[config.mk]
export PLATFORM = asap7
export DESIGN_NAME = diamonds_ctrl
export DESIGN_NICKNAME = d
export VERILOG_FILES = /design/src/rtl/diamonds_ctrl.sv
export SDC_FILE = /design/constraint.sdc
export NUM_CORES = 1
export LEC_CHECK = 0
export ABC_AREA = 1
export BUFFER_PORTS_ARGS = -buffer_cell BUFx2_ASAP7_75t_R
export CAP_MARGIN = 5
export CORE_ASPECT_RATIO = 1.2
export CORE_UTILIZATION = 25
export CORNER = TC
export DETAILED_ROUTE_END_ITERATION = 6
export SYNTH_ARGS = -nofsm -noshare
export SYNTH_HDL_FRONTEND = slang
export SYNTH_SLANG_ARGS = --single-unit
[constraint.sdc]
# times in ps, capacitances in fF
create_clock -name clk -period 660 [get_ports clk]
set_clock_uncertainty 5 [all_clocks]
set_input_delay 66 -clock clk [delete_from_list [all_inputs] [get_ports clk]]
set_output_delay 66 -clock clk [all_outputs]
set_load 1 [all_outputs]
[src/rtl/diamonds_ctrl.sv]
// -----------------------------------------------------------------------------
// diamonds_ctrl
//
// Shares a single OBJ_SIZE x OBJ_SIZE diamond bitmap among NUM_DIAMONDS diamond
// slots. For each pixel it finds the lowest-index drawable slot that covers the
// pixel. It then drives objectExists plus the pixel offset into that slot for
// the bitmap, and tracks which diamonds the player has collected.
//
// Optional feature macro: DIAMONDS_BLINK_EN
//   defined   : a collected diamond blinks for BLINK_FRAMES frames
//               (drawn on odd counter values) before disappearing.
//   undefined : a collected diamond disappears at the next startOfFrame, and
//               no blink counters are built.
//
// Ports
//   clk, resetN         pixel clock, asynchronous active-low reset
//   startOfFrame        one-cycle pulse at frame start
//   pixelX, pixelY      current pixel
//   newLevel            clear all slots (wins over load and collision)
//   load_valid/ready    slot load handshake; load_idx, load_x, load_y payload
//   collision           player/diamond collision, aligned to bitmap RGBout (t+2)
//   objectExists        registered cover flag to bitmap (t+1)
//   offsetX, offsetY    registered pixel - slot top-left (t+1), 0 when no cover
//   scorePulse          one cycle per diamond collected
//   diamondsLeft        number of ACTIVE slots
//   levelClear          one-cycle pulse when every diamond has been collected
// -----------------------------------------------------------------------------
module diamonds_ctrl #(
    parameter int NUM_DIAMONDS = 8,
    parameter int OBJ_SIZE     = 32,
    parameter int BLINK_FRAMES = 8
) (
    input  logic                            clk,
    input  logic                            resetN,
    input  logic                            startOfFrame,
    input  logic [10:0]                     pixelX,
    input  logic [10:0]                     pixelY,
    input  logic                            newLevel,
    input  logic                            load_valid,
    input  logic [$clog2(NUM_DIAMONDS)-1:0] load_idx,
    input  logic [10:0]                     load_x,
    input  logic [10:0]                     load_y,
    output logic                            load_ready,
    input  logic                            collision,
    output logic                            objectExists,
    output logic [10:0]                     offsetX,
    output logic [10:0]                     offsetY,
    output logic                            scorePulse,
    output logic [4:0]                      diamondsLeft,
    output logic                            levelClear
);

    localparam int IDX_W = $clog2(NUM_DIAMONDS);

    typedef enum logic [1:0] {S_EMPTY, S_ACTIVE, S_PENDING, S_BLINK} slot_state_t;

    if (NUM_DIAMONDS < 2 || NUM_DIAMONDS > 16 || BLINK_FRAMES < 1) begin : g_bad_param
        $error("diamonds_ctrl: parameter out of range");
    end

    slot_state_t       slot_state [NUM_DIAMONDS];
    slot_state_t       state_nxt  [NUM_DIAMONDS];
    logic [10:0]       slot_x     [NUM_DIAMONDS];
    logic [10:0]       slot_y     [NUM_DIAMONDS];
`ifdef DIAMONDS_BLINK_EN
    localparam int CNT_W = $clog2(BLINK_FRAMES + 1);
    logic [CNT_W-1:0]  blink_cnt  [NUM_DIAMONDS];
    logic [CNT_W-1:0]  cnt_nxt    [NUM_DIAMONDS];
`endif

    logic [NUM_DIAMONDS-1:0] drawable;
    logic                    armed, armed_nxt;
    logic [4:0]              left_nxt;
    logic                    hit_valid;
    logic [IDX_W-1:0]        hit_idx;
    logic [10:0]             hit_offx, hit_offy;
    logic                    hit_valid_d1, hit_valid_d2;
    logic [IDX_W-1:0]        hit_idx_d1, hit_idx_d2;
    logic                    load_fire, load_inc, coll_apply, clear_fire;

    assign load_ready = !newLevel;

    // A slot is drawn while ACTIVE, while PENDING (collected this frame), and
    // on the odd-counter frames of its blink phase.
    always_comb begin
        for (int i = 0; i < NUM_DIAMONDS; i++) begin
            drawable[i] = (slot_state[i] == S_ACTIVE) || (slot_state[i] == S_PENDING);
`ifdef DIAMONDS_BLINK_EN
            if (slot_state[i] == S_BLINK && blink_cnt[i][0]) drawable[i] = 1'b1;
`endif
        end
    end

    // Cover search. Scanning from the top index down and overwriting leaves the
    // lowest covering index as the winner. Compares are 12 bits wide so a slot
    // near the right/bottom edge never wraps around to cover pixel 0.
    always_comb begin
        // NOTE: every output of a combinational block gets a default first, so
        // no path leaves it unassigned and no latch is inferred.
        hit_valid = 1'b0;
        hit_idx   = '0;
        hit_offx  = '0;
        hit_offy  = '0;
        for (int i = NUM_DIAMONDS - 1; i >= 0; i--) begin
            if (drawable[i] &&
                ({1'b0, pixelX} >= {1'b0, slot_x[i]}) &&
                ({1'b0, pixelX} <  {1'b0, slot_x[i]} + 12'(OBJ_SIZE)) &&
                ({1'b0, pixelY} >= {1'b0, slot_y[i]}) &&
                ({1'b0, pixelY} <  {1'b0, slot_y[i]} + 12'(OBJ_SIZE))) begin
                hit_valid = 1'b1;
                hit_idx   = IDX_W'(i);
                hit_offx  = pixelX - slot_x[i];
                hit_offy  = pixelY - slot_y[i];
            end
        end
    end

    // Slot bookkeeping. Order of precedence: frame-start aging, then the
    // collision, then the load (a load always leaves its slot ACTIVE), and
    // newLevel overrides everything.
    always_comb begin
        load_fire  = load_valid && load_ready;
        coll_apply = collision && hit_valid_d2 && !newLevel &&
                     (slot_state[hit_idx_d2] == S_ACTIVE);
        // A load into the slot being collected this cycle re-activates a slot
        // that the collision has just taken out of the ACTIVE count.
        load_inc   = load_fire && ((slot_state[load_idx] != S_ACTIVE) ||
                                   (coll_apply && (hit_idx_d2 == load_idx)));
        clear_fire = startOfFrame && armed && (diamondsLeft == 5'd0) &&
                     !coll_apply && !newLevel;

        state_nxt = slot_state;
`ifdef DIAMONDS_BLINK_EN
        cnt_nxt   = blink_cnt;
`endif
        if (startOfFrame) begin
            for (int i = 0; i < NUM_DIAMONDS; i++) begin
                case (slot_state[i])
                    S_PENDING: begin
`ifdef DIAMONDS_BLINK_EN
                        state_nxt[i] = S_BLINK;
                        cnt_nxt[i]   = CNT_W'(BLINK_FRAMES);
`else
                        state_nxt[i] = S_EMPTY;
`endif
                    end
                    S_BLINK: begin
`ifdef DIAMONDS_BLINK_EN
                        cnt_nxt[i] = blink_cnt[i] - 1'b1;
                        if (blink_cnt[i] == CNT_W'(1)) state_nxt[i] = S_EMPTY;
`else
                        state_nxt[i] = S_EMPTY;
`endif
                    end
                    default: ;
                endcase
            end
        end
        if (coll_apply) state_nxt[hit_idx_d2] = S_PENDING;
        if (load_fire)  state_nxt[load_idx]   = S_ACTIVE;

        armed_nxt = armed;
        if (clear_fire) armed_nxt = 1'b0;
        if (load_fire)  armed_nxt = 1'b1;

        left_nxt = diamondsLeft + {4'd0, load_inc} - {4'd0, coll_apply};

        if (newLevel) begin
            for (int i = 0; i < NUM_DIAMONDS; i++) state_nxt[i] = S_EMPTY;
            armed_nxt = 1'b0;
            left_nxt  = 5'd0;
        end
    end

    // NOTE: slot coordinates are plain storage, only meaningful once a load
    // has made the slot ACTIVE, so they are deliberately left out of reset.
    always_ff @(posedge clk) begin
        if (load_fire) begin
            slot_x[load_idx] <= load_x;
            slot_y[load_idx] <= load_y;
        end
    end

    always_ff @(posedge clk or negedge resetN) begin
        if (!resetN) begin
            for (int i = 0; i < NUM_DIAMONDS; i++) begin
                slot_state[i] <= S_EMPTY;
`ifdef DIAMONDS_BLINK_EN
                blink_cnt[i]  <= '0;
`endif
            end
            armed        <= 1'b0;
            diamondsLeft <= 5'd0;
            scorePulse   <= 1'b0;
            levelClear   <= 1'b0;
            objectExists <= 1'b0;
            offsetX      <= '0;
            offsetY      <= '0;
            hit_valid_d1 <= 1'b0;
            hit_valid_d2 <= 1'b0;
            hit_idx_d1   <= '0;
            hit_idx_d2   <= '0;
        end else begin
            // NOTE: state registers use non-blocking assignments so every flop
            // samples pre-edge values regardless of statement order.
            for (int i = 0; i < NUM_DIAMONDS; i++) begin
                slot_state[i] <= state_nxt[i];
`ifdef DIAMONDS_BLINK_EN
                blink_cnt[i]  <= cnt_nxt[i];
`endif
            end
            armed        <= armed_nxt;
            diamondsLeft <= left_nxt;
            scorePulse   <= coll_apply;
            levelClear   <= clear_fire;
            objectExists <= hit_valid;
            offsetX      <= hit_offx;
            offsetY      <= hit_offy;
            // Two-stage hit pipeline so hit_*_d2 lines up with collision.
            hit_valid_d1 <= hit_valid;
            hit_idx_d1   <= hit_idx;
            hit_valid_d2 <= hit_valid_d1;
            hit_idx_d2   <= hit_idx_d1;
        end
    end

endmodule
==> results.md, run 1 <==
- Status: complete, no violations
- Register area share after synthesis: 24.1%
- Synth area leaders: DFFHQNx1 (18%), NOR2x1 (11%), AO21x1 (8.4%), XOR2x2 (6.5%), NAND2x1 (5.8%)
- Async set or reset register ratio after synthesis: 19.3%
- RePlAce Congestion: 0.590
- Count of state elements after synthesis: roughly 220
- GRT Total Usage: 6.48%
- TNS Setup: 0 ps
- P_leak: 219 nW
- Worst vdd ir: 0.00206 V
- Most frequent cell after synthesis: NOR2x1
- Max Root-Sink Buffers: 3
- CP peak stage delay: between 60 and 70 ps
- Data required, critical path: around 720 ps
- First-pass DRT Iterations: 4
- Ports: 84
- Power density over the cells: roughly 6400 mW/mm^2
- Hold Buf Count CTS: 0
- Post-synth top cells: NOR2x1 (350), INVx1 (306), AO21x1 (268)
- Fin. max-slew vios: 0
- GR Overflow Total: 0
- Top FF cell, synth: DFFHQNx1
- Total Power: roughly 1.9 mW
- Yosys top cell by area: DFFHQNx1
- ANT nets after route: 0
- Crit. End Element: flop
- Setup bufs post-CTS: 0
- Clock root cell: BUFx8
- Post-DP HPWL: ~5.3 mm
- Final #Nets: 2508
- Netlist cell types: 46
- Mean post-synth cell area: 0.116 um^2
- DR iter-0 viols: 378
- Max stage delay cell, worst path: DFFHQNx1
- Vias per Instance: roughly 6.9
- Final Hold Viols: 0
- # resized after CTS: 0
- R2R Setup Slk: 126 ps
- Clock sink total: 218
- Num rows: 135
- Mapped Cells: 2401
- Die span in y: between 30 and 40 um
- Grt M4 use: 1.10%
- Critical Path Fanout Max: 9
- M3 usage: 14.2%
- Global Route M2 Usage: 14.7%
- Largest net degree at the start of global routing: 46
- Worst-path clk slew: approximately 16 ps
- Synth top area share: 18.4%
- DIE AREA: about 0.0013 mm^2
- Horiz. Die Dim: approximately 32 um
- CP Launch Type: flop
- Via count: between 15000 and 20000
- Yosys warning total: 1
- Endpoints failing setup: 0
- CP cell instances: OR2x2, FAx1, INVx1, FAx1, INVx1, FAx1, INVx1, FAx1, AO21x1, AOI21x1, OAI21x1, AOI21x1, OAI21x1, NOR2x1, NAND3x1, INVx2, AND2x2, AOI21x1, NOR2x1, NAND2x1
- N_diodes: 0
- Final wirelength: between 6 and 7 mm
- Most used routing layer: M2
- Post-layout instance area: 292 um^2
- Crit Path Category: reg -> reg
- DR WL/cell: 2.48 um
- P&R area growth vs syn: 4.58%
- CTS buffer count: 15
- Fmax: 1.87 GHz
- Max-Cap Viols: 0
- Clock latency on the worst-skew pair: 87 ps
- Worst Max-Slew Pin Slew: 223 ps
- Final Cycle Share: slightly above 80%
- Worst Path Arrival: 594 ps
- Fraction of layout cells with a size suffix above 1: between 20 and 25%
- Core area: about 0.0011 mm^2
- DR DRC count: 0
- Slew headroom: ~30%
- Hold Crit Class: in -> reg
- CTS tree: done
- Final Critical Period: approximately 530 ps
- RSZ-0062 raised after global routing: false
- Number of global-route vias before repair: 17000
- Placement Cell Area: 286 um^2
- First-pass GRT wire length: ~10 mm
- Most frequent CP cell: FAx1
- H-tree depth: 1
- PortBufs: 71
- Cell area after synthesis: 279 um^2
- Initial core utilization: 25.1%
sequential cells by signal (all words and copies together) (netlist names):
register / flops
slot_x: 88
slot_y: 88
slot_state: 16
diamondsLeft: 5
offsetX: 5
offsetY: 5
hit_idx_d1: 3
hit_idx_d2: 3
armed: 1
hit_valid_d1: 1
hit_valid_d2: 1
levelClear: 1
scorePulse: 1
per-layer routing:
metal,up-vias,wire [um],share of wire [%]
M2,10800,2690,39
M5,0,164,2.4
M6,0,0,0
M1,7536,-,-
M7,-,0,0
M4,90,416,6.1
M3,694,3580,52
cell type report:
class	instances	area, um^2
inverters	328	14.7
repair buffers	92	7.25
clock inverters	3	0.233
tie cells	54	2.36
fillers	5007	818
clock buffers	22	6.05
flip-flops and latches	218	67.2
well taps	338	9.86
multi-input cells	1706	184
placed cells by master (no fill, tap or decap), types with 39 or more instances in the layout:
cell type / count
NAND2x1: 184
AO21x1: 268
TIEHIx1: 42
BUFx2: 72
DFFHQNx1: 176
AND3x1: 47
XNOR2x2: 47
DFFASRHQNx1: 42
OR2x2: 39
FAx1: 40
AND2x2: 87
INVx1: 306
NOR2x1: 350
XOR2x2: 113
OA21x2: 47
OAI21x1: 132
AOI21x1: 128
report_power, final:
| group | switching (mW) | internal (mW) |
|---|---|---|
| sequential | 0.137 | 0.492 |
| combinational | 0.459 | 0.433 |
| clock | 0.152 | 0.196 |
final timing paths:
| check | end | depth (start not counted) | startpoint |
|---|---|---|---|
| max | offsetX[3] | 20 | slot_x[0][0] |
| min | slot_y[5][2] | 2 | load_y[2] |
| max reg2reg | offsetX[3] | 20 | slot_x[0][0] |
| min reg2reg | hit_idx_d2[1] | 1 | hit_idx_d1[1] |
| max in group asynchronous | offsetX[4] | 1 | resetN |
| min in group asynchronous | slot_state[10] | 1 | resetN |
cell families after synthesis:
logic type	after synthesis	synth area share (%)
DFF	218	24.1
buffers and inverters	475	9.89
and+or+nand+nor	852	29.0
xor gates and xnor gates	163	9.38
AOI/OAI and AO/OA	625	23.4
adders and majority gates	66	4.15
other	2	0.0314
critical path: cells and delay by family (launching register included):
family          cells  cell delay, ps
fa+ha+maj           4              99
simple gates        6             159
compound gates      6              91
flops               1              62
buf+inv             4              94
metrics by stage:
| step | hold WS (ps) | setup WS [ps] | instances | util (%) |
|---|---|---|---|---|
| 2_1_floorplan | 39.8 | 111 | 2453 | - |
| 3_3_place_gp | 43.7 | 69.3 | 2736 | 25.7 |
| 3_5_place_dp | 43.5 | 61.6 | 2736 | 25.7 |
| 4_1_cts | 2.96 | 122 | 2761 | 26.3 |
| 5_1_grt | 5.32 | 98.5 | 2761 | 26.3 |
| 6_report | 9.37 | 126 | 2761 | 26.3 |
No activity file was read; power rests on OpenSTA's default activity.
==> run 2: changes to the inputs <==
--- a/config.mk
+++ b/config.mk
@@ -5,7 +5,7 @@
 export SDC_FILE = /design/constraint.sdc
 export NUM_CORES = 1
 export LEC_CHECK = 0
-export ABC_AREA = 1
+export ABC_AREA = 0
 export BUFFER_PORTS_ARGS = -buffer_cell BUFx2_ASAP7_75t_R
 export CAP_MARGIN = 5
 export CORE_ASPECT_RATIO = 1.2
==> constraint.sdc (replaced) <==
# times in ps, capacitances in fF
create_clock -name clk -period 490 [get_ports clk]
set_clock_uncertainty 5 [all_clocks]
set_input_delay 49 -clock clk [delete_from_list [all_inputs] [get_ports clk]]
set_output_delay 49 -clock clk [all_outputs]
set_load 1 [all_outputs]
==> run 2 against run 1 <==
  * The flow now finishes with violations (setup timing)
  * Hold slack lost 3.2 ps
  * Largest cell class unchanged
  * Count of clock-buffer cells in the layout down 2
  * Global-route usage is 0.76 points higher
  * Combinational power grew 21%
  * Routed wire length rose by 4.1%
  * Register-to-register slack worse by 210 ps
  * Largest power group unchanged
==> results.md, run 2 <==
- GRT Total Usage: 7.24% (+0.76 points)
- Endpoints failing setup: 16 (+16)
- Synth top area share: 20.2% (+1.8 points)
- First-pass DRT Iterations: 4 (unchanged)
- Register area share after synthesis: 26.4% (+2.3 points)
- Reg2reg end: offsetX[0]
- Biggest regs: slot_x x88, slot_y x88, slot_state x16
- Fmax: 1.74 GHz (-7.0%)
- Crit path to: offsetX[0]
- Most frequent cell after synthesis: AO21x1
- DR WL/cell: 2.71 um (+9.2%)
- Register Area: 67.2 um^2 (unchanged)
- Critical Path Fanout Max: 3 (-6)
- Worst-path clk slew: 17 ps (about the same)
- Worst Setup Slack, final: -84.4 ps (-210 ps)
- Post-synth top cells: AO21x1 (237), INVx1 (194), DFFHQNx1 (176)
- Multi-input logic area: 165 um^2 (-10%)
- Yosys top cell by area: DFFHQNx1
- CP cell instances: OR2x2, FAx1, INVx1, FAx1, INVx1, FAx1, INVx1, MAJx2, OA211x2, AO32x1, OR4x1, AO221x1, AO221x1, AO221x2, BUFx6f, AOI21x1, OR2x2, AO31x2
- Final design utilization: 28.8% (+2.5 points)
- Most common cell after layout, fill and taps aside: AO21x1
- Final Critical Period: 574 ps (+40.1 ps)
- Via count: 19800 (+3.8%)
- Hold Crit Class: in -> async
- First-pass GRT wire length: 10.2 mm (+1.1%)
- Clock root cell: BUFx8
- Final #Nets: 2394 (-4.5%)
- Cell area after synthesis: 254 um^2 (-8.9%)
- Total Power: 2.30 mW (+23%)
- DR iter-0 viols: 593 (+57%)
- Max Root-Sink Buffers: 3 (unchanged)
- Clock latency on the worst-skew pair: 86 ps (about the same)
- Horiz. Die Dim: 31.1 um (-4.3%)
- Data required, critical path: 550 ps (-169 ps)
- Top FF cell, synth: DFFHQNx1
- Worst Path Arrival: 635 ps (+41 ps)
- Crit. Startpoint: slot_y[0][0]
- Netlist cell types: 49 (+6.5%)
- H-tree depth: 1 (unchanged)
- Max-Cap Viols: 0 (unchanged)
- Die span in y: 36.9 um (-4.3%)
- M4 WL: 400 um (-3.8%)
- Final Hold Viols: 0 (unchanged)
- Clock sink total: 218 (unchanged)
- P&R area growth vs syn: 14.4%
- N_diodes: 0 (unchanged)
- TNS Setup: -1048 ps (-1048 ps)
- Largest net degree at the start of global routing: 40 (-13%)
- Crit. End Element: flop
- Violated checks: setup timing
- CTS buffer count: 15 (unchanged)
- Worst Max-Slew Pin Slew: 202 ps (-20.8 ps)
- Detail Route M3 WL: 3.88 mm (+8.5%)
- # fillers: 4622 (-7.7%)
- Async set or reset register ratio after synthesis: 19.3% (unchanged)
- Fin. max-slew vios: 0 (unchanged)
- Max stage delay cell, worst path: DFFHQNx1
- Reg2Reg Depth: 18 (-10%)
- Yosys warning total: 1 (unchanged)
- RePlAce Congestion: 0.598 (+1.4%)
- DR DRC count: 0 (unchanged)
- Post-DP HPWL: 5.52 mm (+3.6%)
- GR Overflow Total: 0 (unchanged)
- CP peak stage delay: 53 ps (-9 ps)
- Commonest cells after routing, fill and taps aside: AO21x1 (237), BUFx3 (214), INVx1 (193)
- Fraction of layout cells with a size suffix above 1: 43.1% (+21 points)
- CP Launch Type: flop
- Core area: 0.00101 mm^2 (-8.8%)
- Wire length on M2: 2.68 mm (-0.48%)
- Slew headroom: 36.7% (+6.5 points)
- DIE AREA: 0.00115 mm^2 (-8.4%)
- PortBufs: 71 (unchanged)
- Count of state elements after synthesis: 218 (unchanged)
- ANT nets after route: 0 (unchanged)
- Power density over the cells: 7890 mW/mm^2 (+23%)
- Synth area leaders: DFFHQNx1 (20%), AO21x1 (8.2%), DFFASRHQNx1 (6.3%), XNOR2x2 (5.4%), NOR2x1 (4.7%)
- Vias per Instance: 7.52 (+8.8%)
- Initial core utilization: 25.1% (about the same)
- Final Cycle Share: 117% (+36 points)
- Final wirelength: 7.13 mm (+4.1%)
- P_leak: 247 nW (+13%)
- Num rows: 129 (-4.4%)
- CTS tree: done
- Ports: 84 (unchanged)
- Mapped Cells: 2050 (-15%)
- Status: finished with violations
- RSZ-0062 raised after global routing: true
- Crit Path Category: reg -> reg
- Number of global-route vias before repair: 16900 (-0.51%)
- R2R Setup Slk: -84 ps (-210 ps)
- Mean post-synth cell area: 0.124 um^2 (+6.7%)
- Worst r2r src: slot_y[0][0]
- Worst vdd ir: 0.00257 V (+25%)
-- run 2: cell types whose count changed in the layout (fill, tap and decap cells not counted), moves of 64 or more --
cell,previous run,this run
MAJx2,26,90
INVx1,306,193
BUFx3,17,214
OAI21x1,132,35
NAND2x1,184,80
NOR2x1,350,136
AOI21x1,128,28
-- run 2: worst max-delay path, delay by kind of cell, from the launching register on --
family          cells  cell delay [ps]
compound gates      7              218
fa+ha+maj           4              101
simple gates        3               92
buf+inv             4               84
flops               1               53
-- run 2: timing repair --
item / CTS / global route
hold buffers: 27 / 0
pin swaps: 20 / 1
cloned: 1 / 0
endpoints found under the setup margin: 16 / 16
gates resized for setup: 12 / 4
endpoints found under the hold margin: 166 / 0
setup buffers: 9 / 2
-- run 2: worst min-delay path by stage --
| stage | from | to | slack, ps | cells after the start |
|---|---|---|---|---|
| after CTS | load_valid | armed | 1 | 4 |
| after global routing | load_valid | armed | 3 | 4 |
| after global placement | hit_idx_d1[0] | hit_idx_d2[0] | 49 | 1 |
| final | resetN | hit_idx_d1[2] | 6 | 3 |
| after floorplan | resetN | armed | 23 | 0 |
| after detailed placement | hit_idx_d1[0] | hit_idx_d2[0] | 50 | 1 |
-- run 2: stage by stage --
stage	hold WS (ps)	area, um^2	setup WS [ps]	std cells
4_1_cts	1.00	291	-88.5	2631
2_1_floorplan	22.8	257	-93.5	2102
6_report	6.18	291	-84.4	2632
3_3_place_gp	49.1	281	-113	2569
5_1_grt	3.13	291	-99.7	2632
3_5_place_dp	49.8	281	-113	2569
-- run 2: kinds of logic after synthesis --
family | after synthesis | synth area share [%]
compound gates | 617 | 27.4
fa+ha+maj | 130 | 7.86
buf+inv | 369 | 8.77
flops | 218 | 26.4
simple gates | 569 | 20.3
xor+xnor | 145 | 9.15
other cells | 2 | 0.0344
-- run 2: power breakdown --
part           switching [mW]  leakage, nW  internal, mW
Clock                   0.208         8.82         0.235
Combinational           0.471          192         0.610
Sequential              0.125         46.3         0.649
-- run 2: cell type report --
class / instances / share of cell area, %
Sequential cell: 218 / 23.1
Clock buffer: 20 / 1.83
Clock inverter: 5 / 0.220
Tie cell: 54 / 0.812
Timing Repair Buffer: 353 / 11.0
Tap cell: 323 / 3.24
Inverter: 197 / 2.98
Multi-Input combinational cell: 1462 / 56.8
-- run 2: metal layers --
layer | share of wire, % | up-vias | global-route usage, %
M2 | 38 | 11300 | 15.8
M7 | 0 | - | 0
M3 | 54 | 936 | 16.7
M1 | - | 7430 | -
M4 | 5.6 | 99 | 0.812
M5 | 2.4 | 0 | 1.32
M6 | 0 | 0 | 0
